$ cat src/rtl/decoder3to8_seq.sv
// Sequenced 3-to-8 decoder. Codes arrive over valid/ready into a small FIFO
// and are replayed one at a time as a registered one-hot strobe on Y. Each
// strobe is held for HOLD cycles and is followed by GAP all-zero cycles.
module decoder3to8_seq #(
  parameter int HOLD  = 4,
  parameter int GAP   = 1,
  parameter int DEPTH = 4
) (
  input  logic                     clk,
  input  logic                     rst,
  input  logic                     in_valid,
  input  logic [2:0]               in_code,
  output logic                     in_ready,
  output logic [7:0]               Y,
  output logic                     busy,
  output logic [$clog2(DEPTH):0]   level
);

  localparam int PTR_W   = $clog2(DEPTH);
  localparam int LVL_W   = PTR_W + 1;
  localparam int CNT_MAX = (HOLD > GAP) ? HOLD : GAP;
  localparam int CNT_W   = $clog2(CNT_MAX + 1);
  localparam logic [CNT_W-1:0] HOLD_LD = CNT_W'(HOLD - 1);
  localparam logic [CNT_W-1:0] GAP_LD  = CNT_W'((GAP > 0) ? GAP - 1 : 0);

  typedef enum logic [1:0] {
    S_IDLE  = 2'd0,
    S_DRIVE = 2'd1,
    S_GAP   = 2'd2
  } state_t;

  // FIFO storage and bookkeeping
  logic [2:0]       r_mem [DEPTH];
  logic [PTR_W-1:0] r_wr_ptr;
  logic [PTR_W-1:0] r_rd_ptr;
  logic [LVL_W-1:0] r_level;

  // Sequencer state
  state_t           r_state;
  logic [CNT_W-1:0] r_cnt;
  logic [7:0]       r_y;

  logic             w_push;
  logic             w_pop;
  logic             w_have;
  logic [7:0]       w_head_onehot;
  state_t           w_state_nxt;
  logic [CNT_W-1:0] w_cnt_nxt;
  logic [7:0]       w_y_nxt;

  // A full FIFO refuses input even on a cycle where the sequencer pops.
  assign in_ready      = (r_level < LVL_W'(DEPTH)) && !rst;
  assign w_push        = in_valid && in_ready;
  assign w_have        = (r_level != '0);
  assign w_head_onehot = 8'd1 << r_mem[r_rd_ptr];

  assign Y     = r_y;
  assign level = r_level;

  // Write accepted codes into the FIFO array.
  // NOTE: the storage array has no reset; the pointers and level define which
  // entries are meaningful, so flushing them is enough and keeps this a plain RAM.
  always_ff @(posedge clk) begin
    if (w_push) begin
      r_mem[r_wr_ptr] <= in_code;
    end
  end

  // FIFO pointers and occupancy; pointers wrap naturally at DEPTH.
  // NOTE: sequential state uses non-blocking assignments so every register
  // samples the pre-edge values regardless of block evaluation order.
  always_ff @(posedge clk) begin
    if (rst) begin
      r_wr_ptr <= '0;
      r_rd_ptr <= '0;
      r_level  <= '0;
    end else begin
      if (w_push) r_wr_ptr <= r_wr_ptr + 1'b1;
      if (w_pop)  r_rd_ptr <= r_rd_ptr + 1'b1;
      r_level <= r_level + LVL_W'(w_push) - LVL_W'(w_pop);
    end
  end

  // State register: FSM state, down-counter and the registered strobe.
  always_ff @(posedge clk) begin
    if (rst) begin
      r_state <= S_IDLE;
      r_cnt   <= '0;
      r_y     <= '0;
    end else begin
      r_state <= w_state_nxt;
      r_cnt   <= w_cnt_nxt;
      r_y     <= w_y_nxt;
    end
  end

  // Next-state logic: decide transitions, counter reloads and FIFO pops.
  // NOTE: every output of this block gets a default first, so no path can
  // leave a signal unassigned and infer a latch.
  always_comb begin
    w_state_nxt = r_state;
    w_cnt_nxt   = r_cnt;
    w_pop       = 1'b0;
    case (r_state)
      S_IDLE: begin
        if (w_have) begin
          w_pop       = 1'b1;
          w_cnt_nxt   = HOLD_LD;
          w_state_nxt = S_DRIVE;
        end
      end
      S_DRIVE: begin
        if (r_cnt != '0) begin
          w_cnt_nxt = r_cnt - 1'b1;
        end else if (GAP > 0) begin
          w_cnt_nxt   = GAP_LD;
          w_state_nxt = S_GAP;
        end else if (w_have) begin
          // Back-to-back codes with no zero cycle in between.
          w_pop     = 1'b1;
          w_cnt_nxt = HOLD_LD;
        end else begin
          w_state_nxt = S_IDLE;
        end
      end
      S_GAP: begin
        if (r_cnt != '0) begin
          w_cnt_nxt = r_cnt - 1'b1;
        end else if (w_have) begin
          w_pop       = 1'b1;
          w_cnt_nxt   = HOLD_LD;
          w_state_nxt = S_DRIVE;
        end else begin
          w_state_nxt = S_IDLE;
        end
      end
      default: begin
        w_cnt_nxt   = '0;
        w_state_nxt = S_IDLE;
      end
    endcase
  end

  // Output logic: load a fresh strobe on a pop, hold it through DRIVE, else zero.
  always_comb begin
    w_y_nxt = '0;
    if (w_pop) begin
      w_y_nxt = w_head_onehot;
    end else if (w_state_nxt == S_DRIVE) begin
      w_y_nxt = r_y;
    end
    busy = (r_state != S_IDLE);
  end

endmodule

$ cat config.mk
export PLATFORM = asap7
export DESIGN_NAME = decoder3to8_seq
export DESIGN_NICKNAME = d
export VERILOG_FILES = /design/src/rtl/decoder3to8_seq.sv
export SDC_FILE = /design/constraint.sdc
export NUM_CORES = 1
export LEC_CHECK = 0
export BUFFER_PORTS_ARGS = -buffer_cell BUFx2_ASAP7_75t_R
export CAP_MARGIN = 20
export CORE_AREA = 1 1 9.4 9.6
export CORNER = BC
export CTS_BUF_LIST = BUFx8_ASAP7_75t_R
export CTS_CLUSTER_SIZE = 12
export DETAILED_ROUTE_END_ITERATION = 12
export DIE_AREA = 0 0 10.4 10.6
export HOLD_SLACK_MARGIN = 10.0
export PLACE_DENSITY = 0.58
export SLEW_MARGIN = 15
export SYNTH_ARGS = -nofsm -noshare
export SYNTH_HDL_FRONTEND = slang
export SYNTH_SLANG_ARGS = --single-unit
$ cat constraint.sdc
# times in ps, capacitances in fF
create_clock -name clk -period 315 [get_ports clk]
set_input_delay 15.75 -clock clk [delete_from_list [all_inputs] [get_ports clk]]
set_output_delay 15.75 -clock clk [all_outputs]
set_load 5 [all_outputs]
Word-level counts from Yosys, hierarchy flattened
Memory sizes are Yosys's and may differ from the RTL's. A register that Yosys moved wholly into a read port is not among the register bits.
Index checks and enable logic that the tools add are counted.
Widths: inputs -> output; s select.
Word-level totals
  register bits after elaboration: 20
  RAM bits: 12
  input port bits: 6
  output and inout port bits: 13
  logic and storage cells: 43
  memories: 1
Memories
  r_mem: depth 4, width 3, rd ports 1, clocked after memory_dff 1, write ports 1, RTL line 33  | logic [2:0] r_mem [DEPTH];
Operators by class
  $add $sub $neg: 5
  order comparisons: 1
  equal/unequal tests: 4
  shift operators: 1
  muxes and demuxes: 18
  reductions and logical operators: 7
Operators by type and width (count)
  $mux 8: 2
  $mux 2: 5
  $mux 3: 3
  $pmux 3 s3: 1
  $shl 1x3->8 const A: 1
  $pmux 2 s3: 1
  $reduce_bool 3->1: 2
  $mux 1: 5
  $add 2x1->2 const B: 2
  $eq 2x1->1 const B: 2
  $add 3x1->3: 1
  $lt 3x3->1 const B: 1
  $sub 3x1->3: 1
  $sub 3x1->3 const B: 1
  $eq 2x2->1 const B: 1
  $logic_and 1x1->1: 2
  $logic_not 2->1: 1
  $ne 2x2->1 const B: 1
  $pmux 1 s2: 1
  $reduce_bool 2->1: 1
  $logic_not 1->1: 1

Logic depth before layout (Yosys ltp)
Gate-level depths: netlist (run 1).
  depth after elaboration: 7
  gate-level depth with buffers: 8
  depth with buffers taken out: 7

Worst setup path after synthesis (run 1)
OpenSTA, ideal clock, no wires.
  path type: reg-to-reg
  start: register r_level[2], in the netlist level[2]
  end: register r_level[2], in the netlist level[2]
  setup time: 15.4 ps
  data arrival time: 189.9 ps
  required time: 299.6 ps
  path slack: 109.7 ps
  cell stages (with the launch flop): 8
  path buffers: 0
  period minus slack after synthesis: 205.3 ps
  path through: DFFHQNx1 > NAND3x1 > AND3x2 > XNOR2x2 > NOR2x1 > FAx1 > MAJx2 > NOR2x1
On the way
  cells in the longest elaborated chain, start to end: 5
  elaborated cells between the ends (all ways): 9
  those cells by class: add/sub: 2; order compare: 1; mux: 3; reduce/logical: 3
Ends and longest elaborated chain
  start: declaration: RTL line 36  | logic [LVL_W-1:0] r_level;
  start signal: assignment: RTL line 80  | r_level <= r_level + LVL_W'(w_push) - LVL_W'(w_pop);
  $lt 3x3->1 / $reduce_bool 3->1 (equally long branches): RTL line 52, 54
  $logic_and 1x1->1 / $mux 1 (equally long branches): RTL line 52, 106, 129
  $logic_and 1x1->1 / $mux 1 (equally long branches): RTL line 53, 127
  $add 3x1->3 / $pmux 1 s2 (equally long branches): RTL line 80, 104
  $sub 3x1->3 *: RTL line 80
Mark *: on every way between the ends. The rest lies on a longest branch, timed or not.
A chain may end at the register's enable or synchronous reset.

Worst setup path in the final report (run 1)
  start: register r_state[1]
  end: register r_level[2], in the netlist level[2]
On the way
  cells in the longest elaborated chain, start to end: 3
  elaborated cells between the ends (all ways): 4
  those cells by class: add/sub: 1; eq/ne: 1; mux: 1; reduce/logical: 1
Ends and longest elaborated chain
  start: declaration: RTL line 39  | state_t r_state;
  start signal: assignment: RTL line 91  | r_state <= w_state_nxt;
  $eq 2x2->1 / $logic_not 2->1 (equally long branches): RTL line 104  | case (r_state)
  $pmux 1 s2 *: RTL line 104
  $sub 3x1->3 *: RTL line 80
Marked as above.

==> out/qor.yml, run 1 <==
drt:
  routed_wl_um: 366
  routedWlPerCell_um: 1.38
  viasPerCell: 5.68
  first_iter_violations: 29
  dr.pass1.iters: 2
  num_vias: 1511
  drc_errors: 0
  postRouteAntennaNets: 0
synth:
  syn_area_um2: 23.8
  synthesis.nets: 184
  seq_area_frac_synth_pct: 41.7
  ys_ff_latch: 34
  synth.distinct_cells: 34
  syn_inst: 177
  yosys_warnings: 1
  syn_area_per_cell_um2: 0.134
floorplan:
  die_w_um: 10.4
  rows: 31
  die_y_um: 10.6
  dieArea_um2: 110
  ios: 19
  core_um2: 70.1
  start_util_pct: 33.9
critical_path:
  r2r_cells: 7
  cp.arrival_ps: 249
  crit_path_end_kind: "flop"
  path_class: "flop to flop"
  cp.required_ps: 343
  start_kind: "flop"
  path_max_fanout: 10
clock_network:
  clk_pin_slew_ps: 11
  holdBufCountCts: 8
  clock_sinks: 34
  cts_buffer_depth: 2
  cts_tree: "built"
  cts_setup_buffers: 0
  cts_max_level: 2
  clock_latency_ps: 35
  cts_buffers: 5
  cts_root_buf: "BUFx8"
  ctsResizeCount: 0
power:
  p_total_w: 0.000829
  leakage_nw: 16.6
  power_density_nw_per_um2: 29600
  ir_worst_vdd_mv: 4.39
placement:
  port_buffers: 18
  place_area_um2: 26.1
  place_ws_ps: 89.8
  place_hpwl_um: 271
  finalWeightedCongestion: 0.499
sta:
  rsz0062_at_grt: "no"
  slew_headroom_pct: 76.7
  timing.final.crit_period_ps: 221
  max_freq_mhz: 4520
  fin_tns_setup_ps: 0
  setup_violations: 0
  timing.final.max_slew_violations: 0
  post-route-period-util_pct: 70.2
  worstMarginPinSlew_ps: 74.6
  finalClockSkew_ps: 1.41
  layout_setup_ws_ps: 93.9
  hold_viol: 0
grt:
  grt.total_usage_pct: 4.25
  grt_pass1_vias: 1378
  grt_pass1_wl_um: 615
  grt_max_degree: 14
  overflow: 0
status:
  status: "finished, final reports clean"
final_layout:
  antenna_cells: 0
  drive_gt1_share_pct: 34.8
  fin_nets: 210
  most-common-layout-cells: "34 x DFFHQNx1, 26 x INVx1, 26 x BUFx2, 17 x NAND2x1, 11 x AO21x1"
  final_common_cell: "DFFHQNx1"
  area_delta_synth_final_pct: 18.0
  fin_area_um2: 28.0
hold_path:
  worstHoldPathType: "input port to flop"
  whs_path_depth: 3
run:
  maxCapViolCount: 0
[per-stage QoR]
| step | util (%) | instances | hold WS [ps] |
|---|---|---|---|
| 2_1_floorplan | - | 177 | 19.3 |
| 3_3_place_gp | 37.2 | 250 | 35.6 |
| 3_5_place_dp | 37.2 | 250 | 35.7 |
| 4_1_cts | 40.0 | 266 | 10.2 |
| 5_1_grt | 40.0 | 266 | 10.5 |
| 6_report | 40.0 | 266 | 10.4 |
[cells in the mapped netlist, drive strengths merged]
| master | instances | share of area (%) |
|---|---|---|
| FA | 1 | 0.86 |
| NOR2 | 8 | 2.9 |
| AO31 | 1 | 0.98 |
| OA21 | 7 | 3.0 |
| DFFHQN | 34 | 42 |
| XNOR2 | 5 | 3.4 |
| OA211 | 8 | 3.9 |
| INV | 27 | 5.1 |
| OA31 | 1 | 0.92 |
| AND2 | 5 | 1.8 |
| AND4 | 4 | 1.7 |
| OAI22 | 8 | 4.9 |
| AO221 | 1 | 0.61 |
| BUF | 7 | 3.4 |
| OR2 | 2 | 0.74 |
| AOI211 | 1 | 0.74 |
| OR3 | 7 | 2.6 |
| AND3 | 9 | 3.5 |
| OAI21 | 2 | 0.98 |
| NAND2 | 17 | 6.3 |
| MAJ | 2 | 1.1 |
| AOI21 | 3 | 1.5 |
| OR4 | 2 | 0.86 |
| AO21 | 13 | 4.9 |
| NAND3 | 2 | 1.4 |
[area by class of cell]
class                      instances  area, um^2
sequential                        34        9.91
tap                               62        1.81
multi-input combinational        109        11.8
inverter                          27        1.21
fill                             355        42.0
clock buffer                       8        1.40
timing repair buffer              26        1.90
[flip-flops by register name, indices dropped and copies added (netlist names), named ones only]
signal	count
r_mem	12
Y	8
level	3
r_cnt	3
r_rd_ptr	2
r_state	2
r_wr_ptr	2
[kinds of logic after synthesis]
family,Yosys count,share of synthesized area [%]
DFF,34,41.7
AOI/OAI and AO/OA,45,22.5
xor gates and xnor gates,5,3.44
adders and majority gates,3,1.96
and+or+nand+nor,56,21.9
buffers and inverters,34,8.53
[power breakdown]
| group | total (W) | internal (W) | switching, W |
|---|---|---|---|
| clock | 0.000172 | 0.000114 | 0.0000575 |
| sequential | 0.000311 | 0.000250 | 0.0000605 |
| combinational | 0.000347 | 0.000172 | 0.000175 |
[final timing paths]
path               from           to  slack (ps)
min reg2reg        Y[4]         Y[4]          36
max          r_state[1]     level[2]          94
max reg2reg  r_state[1]     level[2]          94
min          in_code[0]  r_mem[1][0]          10
[per-layer routing]
metal  track usage [%]  routed length, um  up-vias
M7                   0                  0        -
M6                   0                  0        0
M5                1.69                 11        0
M4                1.67                 22       12
M3                7.79                164       50
M2                9.65                169      806
M1                   -                  -      643
[critical path, cell delays in order, from the launching register on]
cell	delay, ps
DFFHQNx1	61
AO31x2	34
AND3x2	27
XNOR2x2	31
NOR2x1	11
FAx1	16
MAJx2	24
NOR2x1	7
No activity file was read; power rests on OpenSTA's default activity.
==> run 2: changes to the inputs <==
--- a/config.mk
+++ b/config.mk
@@ -14,7 +14,7 @@
 export DETAILED_ROUTE_END_ITERATION = 12
 export DIE_AREA = 0 0 10.4 10.6
 export HOLD_SLACK_MARGIN = 10.0
-export PLACE_DENSITY = 0.58
+export PLACE_DENSITY = 0.6
 export SLEW_MARGIN = 15
 export SYNTH_ARGS = -nofsm -noshare
 export SYNTH_HDL_FRONTEND = slang
==> constraint.sdc (replaced) <==
# times in ps, capacitances in fF
create_clock -name clk -period 190 [get_ports clk]
set_input_delay 9.5 -clock clk [delete_from_list [all_inputs] [get_ports clk]]
set_output_delay 9.5 -clock clk [all_outputs]
set_load 5 [all_outputs]
==> run 2 against run 1 <==
- final cell count is 6.0% higher
- via count up 1.8%
- first-iteration DRC count down 34%
- global-route usage grew 0.33 points
- die area unchanged
- sequential share of layout area shrank 1.6 points
- wire length grew 4.4%
- total power rose by 70%
- hold slack worse by 0.62 ps
- critical path depth shrank 1
- setup slack lost 86 ps
- critical path type unchanged
- critical endpoint is now level[1]
- largest cell class unchanged
- largest power group unchanged
==> out/qor.yml, run 2 (synthesis gave the netlist of run 1 again) <==
status:
  status: "finished, final reports clean"
clock_network:
  clock_sinks: 34  # unchanged
  clock_latency_ps: 37  # about the same
  cts_setup_buffers: 0  # unchanged
  cts_root_buf: "BUFx8"
  clk_pin_slew_ps: 13  # +2 ps
  cts_max_level: 2  # unchanged
  cts_tree: "built"
  cts_buffers: 5  # unchanged
  cts_buffer_depth: 2  # unchanged
drt:
  dr_wl_m3_um: 167  # +1.8%
  wl_m4_um: 24  # +9.1%
  drt-m2-wl_um: 178  # +5.3%
  top_layer: "M5"
  dr.pass1.iters: 2  # unchanged
  postRouteAntennaNets: 0  # unchanged
  viasPerCell: 5.45  # -4.0%
  drc_errors: 0  # unchanged
  routedWlPerCell_um: 1.35  # -1.6%
  num_vias: 1538  # +1.8%
  first_iter_violations: 19  # -34%
  routed_wl_um: 382  # +4.4%
critical_path:
  path_class: "flop to flop"
  cp.arrival_ps: 210  # -38 ps
  cpMostUsedCell: "NOR2x1"
  cp_slowest_stage_delay_ps: 51  # -10 ps
  cp_top_family: "simple AND/OR/NAND/NOR gates"
  r2r_start: "level[2]"
  startpoint: "level[2]"
  path_max_fanout: 4  # -6
  regToRegSetupSlack_ps: 8  # -86 ps
  reg2reg_to: "level[1]"
  cp.required_ps: 218  # -125 ps
  crit_path_end_kind: "flop"
  r2r_cells: 6  # -1
  crit_path_top_delay_cell: "DFFHQNx1"
  crit_buf_inv: 0  # unchanged
  start_kind: "flop"
  cp-endpoint: "level[1]"
  timing.critical_path.depth: 6  # -1
  path_cells: "NAND3x2 -> AND3x4 -> XNOR2x2 -> NOR2x1 -> FAx1 -> NOR2x1"
grt:
  grt_pass1_vias: 1452  # +5.4%
  grt_pass1_wl_um: 645  # +4.9%
  grt.total_usage_pct: 4.58  # +0.33 points
  overflow: 0  # unchanged
  grt_max_degree: 13  # -1
placement:
  port_buffers: 18  # unchanged
  finalWeightedCongestion: 0.513  # +2.9%
  place_area_um2: 27.7  # +6.3%
  place_hpwl_um: 293  # +8.3%
run:
  maxCapViolCount: 0  # unchanged
sta:
  max_freq_mhz: 5490  # +21%
  fin_tns_setup_ps: 0  # unchanged
  rsz0062_at_grt: "no"
  slew_headroom_pct: 82.2  # +5.5 points
  worstMarginPinSlew_ps: 56.9  # -17.7 ps
  post-route-period-util_pct: 95.9  # +26 points
  timing.final.max_slew_violations: 0  # unchanged
  hold_viol: 0  # unchanged
  finalClockSkew_ps: 2.37  # +0.956 ps
  setup_violations: 0  # unchanged
  holdWs_ps: 9.81  # -0.618 ps
  timing.final.crit_period_ps: 182  # -39.0 ps
power:
  p_clk_share_pct: 16.8  # -3.9 points
  internal-power_w: 0.000893  # +66%
  comb_power_share_pct: 48.9  # +7.1 points
  p_sw_share_pct: 36.7  # +1.4 points
  leakage_nw: 18.2  # +9.7%
  p_total_w: 0.00141  # +70%
  switchingPower_w: 0.000517  # +77%
  p_seq_share_pct: 34.3  # -3.2 points
  ir_worst_vdd_mv: 9.38  # +110%
  power_density_nw_per_um2: 47900  # +62%
final_layout:
  fin_area_um2: 29.4  # +4.9%
  area_delta_synth_final_pct: 23.8
  drive_gt1_share_pct: 40.5  # +5.7 points
  antenna_cells: 0  # unchanged
  final_common_cell: "DFFHQNx1"
  n_fill_cell: 352  # -0.85%
  largest_reg_flops: 12  # unchanged
  fin_nets: 226  # +7.6%
  most-common-layout-cells: "33 x DFFHQNx1, 26 x INVx1, 26 x BUFx2, 17 x NAND2x1, 16 x BUFx3"
  regMostFlops: "r_mem"
floorplan:
  ios: 19  # unchanged
  rows: 31  # unchanged
  die_y_um: 10.6  # unchanged
  dieArea_um2: 110  # unchanged
  start_util_pct: 33.9  # unchanged
  core_um2: 70.1  # unchanged
  die_w_um: 10.4  # unchanged
hold_path:
  worstHoldPathType: "input port to flop"
-- run 2: what timing repair did --
| action | in CTS | in global routing |
|---|---|---|
| endpoints found under the setup margin | 0 | 0 |
| endpoints found under the hold margin | 16 | 0 |
| resized for setup | 0 | 0 |
| hold buffers | 8 | 0 |
-- run 2: final cells by class --
type | count | area [um^2] | share of cell area, %
Inverter | 27 | 1.21 | 4.12
Multi-Input combinational cell | 109 | 12.0 | 41.0
Clock buffer | 5 | 0.875 | 2.97
Sequential cell | 34 | 9.93 | 33.8
Clock inverter | 3 | 0.248 | 0.843
Tap cell | 62 | 1.81 | 6.15
Timing Repair Buffer | 42 | 3.30 | 11.2
-- run 2: worst min path at each step --
stage	startpoint	to	slack, ps	depth (start not counted)
final	in_code[0]	r_mem[3][0]	10	4
after CTS	in_code[0]	r_mem[2][0]	10	4
after global placement	in_code[1]	r_mem[2][1]	30	2
after global routing	in_code[2]	r_mem[2][2]	10	4
after detailed placement	in_code[1]	r_mem[1][1]	30	2
after floorplan	in_code[0]	r_mem[0][0]	13	1
-- run 2: metrics by stage --
| step | util (%) | setup WS, ps | cells |
|---|---|---|---|
| 2_1_floorplan | - | -7.87 | 177 |
| 3_3_place_gp | 39.5 | 7.96 | 266 |
| 3_5_place_dp | 39.5 | 5.05 | 266 |
| 4_1_cts | 42.0 | 8.20 | 282 |
| 5_1_grt | 42.0 | 2.64 | 282 |
| 6_report | 42.0 | 7.86 | 282 |
-- run 2: worst register-to-register path, delay by kind of cell, from the launching register on --
family	cells	stage delay, ps
XOR/XNOR	1	27
adder cells (fa/ha/maj)	1	37
flip-flops	1	51
AND/OR/NAND/NOR	4	60
-- run 2: per-layer routing --
layer	track usage [%]	up-vias
M6	0	0
M5	1.96	0
M2	11.0	801
M1	-	673
M7	0	-
M4	1.60	12
M3	7.96	52
-- run 2: power by group through the flow --
stage	registers [W]	logic (W)	clock network, W
detailed placement	0.000493	0.000687	0
CTS	0.000484	0.000694	0.000240
finish	0.000484	0.000689	0.000237
global route	0.000488	0.000720	0.000249
floorplan	0.000491	0.000576	0
global placement	0.000493	0.000686	0
==> run 3: changes to the inputs <==
--- a/config.mk
+++ b/config.mk
@@ -7,14 +7,15 @@
 export LEC_CHECK = 0
 export BUFFER_PORTS_ARGS = -buffer_cell BUFx2_ASAP7_75t_R
 export CAP_MARGIN = 20
-export CORE_AREA = 1 1 9.4 9.6
+export CORE_AREA = 1.5 1.5 9.9 10.1
 export CORNER = BC
 export CTS_BUF_LIST = BUFx8_ASAP7_75t_R
 export CTS_CLUSTER_SIZE = 12
 export DETAILED_ROUTE_END_ITERATION = 12
-export DIE_AREA = 0 0 10.4 10.6
+export DIE_AREA = 0 0 11.4 11.6
 export HOLD_SLACK_MARGIN = 10.0
 export PLACE_DENSITY = 0.6
+export SETUP_SLACK_MARGIN = 50.0
 export SLEW_MARGIN = 15
 export SYNTH_ARGS = -nofsm -noshare
 export SYNTH_HDL_FRONTEND = slang
==> run 3 against run 2 <==
- total power rose by 15%
- first-iteration DRC count increased by 79%
- cell area increased by 12%
- critical path depth did not move
- fmax grew 0.44%
- die area rose by 20%
- wire length rose by 13%
- clock-buffer cell count grew 1
- largest cell class unchanged
==> out/qor.yml, run 3 (synthesis gave the netlist of run 1 again) <==
status:
  status: "finished, final reports clean"
grt:
  grt_max_degree: 13  # unchanged
  grt_pass1_vias: 1620  # +12%
  grt.total_usage_pct: 4.14  # -0.44 points
  grt_pass1_wl_um: 718  # +11%
  overflow: 0  # unchanged
sta:
  finalClockSkew_ps: 1.37  # -0.999 ps
  timing.final.max_slew_violations: 0  # unchanged
  max_freq_mhz: 5510  # +0.44%
  timing.final.crit_period_ps: 181  # -0.803 ps
  slew_headroom_pct: 85.6  # +3.4 points
  post-route-period-util_pct: 95.4  # -0.42 points
  rsz0062_at_grt: "yes"
  setup_violations: 0  # unchanged
  worstMarginPinSlew_ps: 46.1  # -10.7 ps
  hold_viol: 0  # unchanged
  layout_setup_ws_ps: 8.66  # +0.803 ps
floorplan:
  dieArea_um2: 132  # +20%
  die_w_um: 11.4  # +9.6%
  die_y_um: 11.6  # +9.4%
  rows: 31  # unchanged
  core_um2: 70.1  # unchanged
  start_util_pct: 33.9  # unchanged
  ios: 19  # unchanged
final_layout:
  most-common-layout-cells: "30 x DFFHQNx1, 25 x BUFx2, 21 x INVx1, 20 x BUFx3"
  n_fill_cell: 365  # +3.7%
  largest_reg_flops: 12  # unchanged
  drive_gt1_share_pct: 51.5  # +11 points
  fin_area_um2: 32.9  # +12%
  final_common_cell: "DFFHQNx1"
  fin_cells: 301  # +6.7%
  fin_nets: 245  # +8.4%
  antenna_cells: 0  # unchanged
  final_core_util_pct: 47.0  # +5.0 points
  regMostFlops: "r_mem"
  area_delta_synth_final_pct: 38.5
placement:
  place_area_um2: 27.9  # +0.89%
  port_buffers: 18  # unchanged
  place_hpwl_um: 310  # +5.8%
  finalWeightedCongestion: 0.503  # -1.9%
  dp.cells: 265  # -0.38%
  place_ws_ps: 2.91  # -2.13 ps
power:
  p_seq_share_pct: 29.7  # -4.6 points
  comb_power_share_pct: 54.8  # +5.9 points
  p_total_w: 0.00162  # +15%
  power_density_nw_per_um2: 49400  # +3.0%
  p_clk_share_pct: 15.4  # -1.4 points
  internal-power_w: 0.00106  # +19%
  p_sw_share_pct: 34.9  # -1.8 points
  switchingPower_w: 0.000567  # +9.5%
  leakage_nw: 22.6  # +24%
  ir_worst_vdd_mv: 8.41  # -10%
clock_network:
  cts_buffer_depth: 2  # unchanged
  clock_sinks: 34  # unchanged
  clock_latency_ps: 36  # about the same
  cts_root_buf: "BUFx8"
  cts_tree: "built"
  cts_buffers: 5  # unchanged
  clk_pin_slew_ps: 12  # -2 ps
  cts_max_level: 2  # unchanged
drt:
  dr_wl_m3_um: 199  # +19%
  drt-m2-wl_um: 180  # +1.1%
  first_iter_violations: 34  # +15
  routed_wl_um: 430  # +13%
  postRouteAntennaNets: 0  # unchanged
  viasPerCell: 5.45  # about the same
  dr.pass1.iters: 2  # unchanged
  top_layer: "M5"
  wl_m4_um: 36  # +50%
  routedWlPerCell_um: 1.43  # +5.5%
  drc_errors: 0  # unchanged
  num_vias: 1640  # +6.6%
critical_path:
  start_kind: "flop"
  crit_path_top_delay_cell: "DFFHQNx1"
  path_class: "flop to flop"
  cpMostUsedCell: "NOR2x1"
  cp_top_family: "simple AND/OR/NAND/NOR gates"
  cp_slowest_stage_delay_ps: 45  # -5 ps
  path_max_fanout: 2  # -2
  crit_buf_inv: 0  # unchanged
  crit_path_end_kind: "flop"
  regToRegSetupSlack_ps: 9  # about the same
  cp.required_ps: 218  # about the same
  r2r_start: "level[0]"
  r2r_cells: 6  # unchanged
  reg2reg_to: "level[1]"
  cp.arrival_ps: 209  # -2 ps
  path_cells: "NAND3x2 -> AND3x4 -> XNOR2x2 -> NOR2x1 -> FAx1 -> NOR2x1"
hold_path:
  holdPathEnd: "r_mem[3][0]"
  hold_start: "in_code[0]"
  worstHoldPathType: "input port to flop"
  whs_path_depth: 4  # unchanged
run:
  maxCapViolCount: 0  # unchanged
run 3: power by group through the flow:
stage / combinational, W / clock (W) / sequential [W]
3_5_place_dp: 0.000705 / 0 / 0.000496
2_1_floorplan: 0.000590 / 0 / 0.000494
4_1_cts: 0.000804 / 0.000252 / 0.000483
6_report: 0.000891 / 0.000251 / 0.000483
3_3_place_gp: 0.000701 / 0 / 0.000495
5_1_grt: 0.000928 / 0.000262 / 0.000487
run 3: timing repair:
action	4_1_cts	5_1_grt
setup buffers	13	7
hold buffers	8	0
endpoints found under the setup margin	33	36
cloned	0	0
pin swaps	8	9
endpoints found under the hold margin	16	0
resized for setup	21	12
run 3: worst max-delay path by stage:
stage                    start       end  slack, ps  cells after the start
global route          level[0]  level[1]          5                      6
global placement      level[2]  level[1]          7                      6
detailed placement    r_cnt[2]  level[1]          3                      6
CTS                   level[0]  level[1]         10                      6
finish                level[0]  level[1]          9                      6
floorplan           r_state[1]  level[1]         -8                      7
run 3: worst reg2reg max path: stages, from the launching register on:
cell and delay (ps):
DFFHQNx1 45, NAND3x2 20, AND3x4 23, XNOR2x2 27
NOR2x1 11, FAx1 38, NOR2x1 10
run 3: final cells by class:
cell class	instances	area, um^2	area share [%]
clock buffers	6	1.05	3.19
repair buffers	61	5.88	17.9
multi-input cells	109	12.7	38.7
well taps	62	1.81	5.50
clock inverters	2	0.146	0.443
flip-flops and latches	34	9.97	30.3
inverters	27	1.30	3.95
run 3: layer usage:
layer / vias to the layer above / track usage (%)
M1: 711 / -
M2: 857 / 8.85
M3: 60 / 7.84
M4: 12 / 1.67
M5: 0 / 1.88
M6: 0 / 0
M7: - / 0
run 3: stage by stage:
| stage | TNS [ps] | hold WS (ps) |
|---|---|---|
| final | 0 | 11.1 |
| after global routing | 0 | 10.7 |
| after CTS | 0 | 10.5 |
| after detailed placement | 0 | 29.6 |
| after global placement | 0 | 29.6 |
| after floorplan | -14.8 | 13.1 |
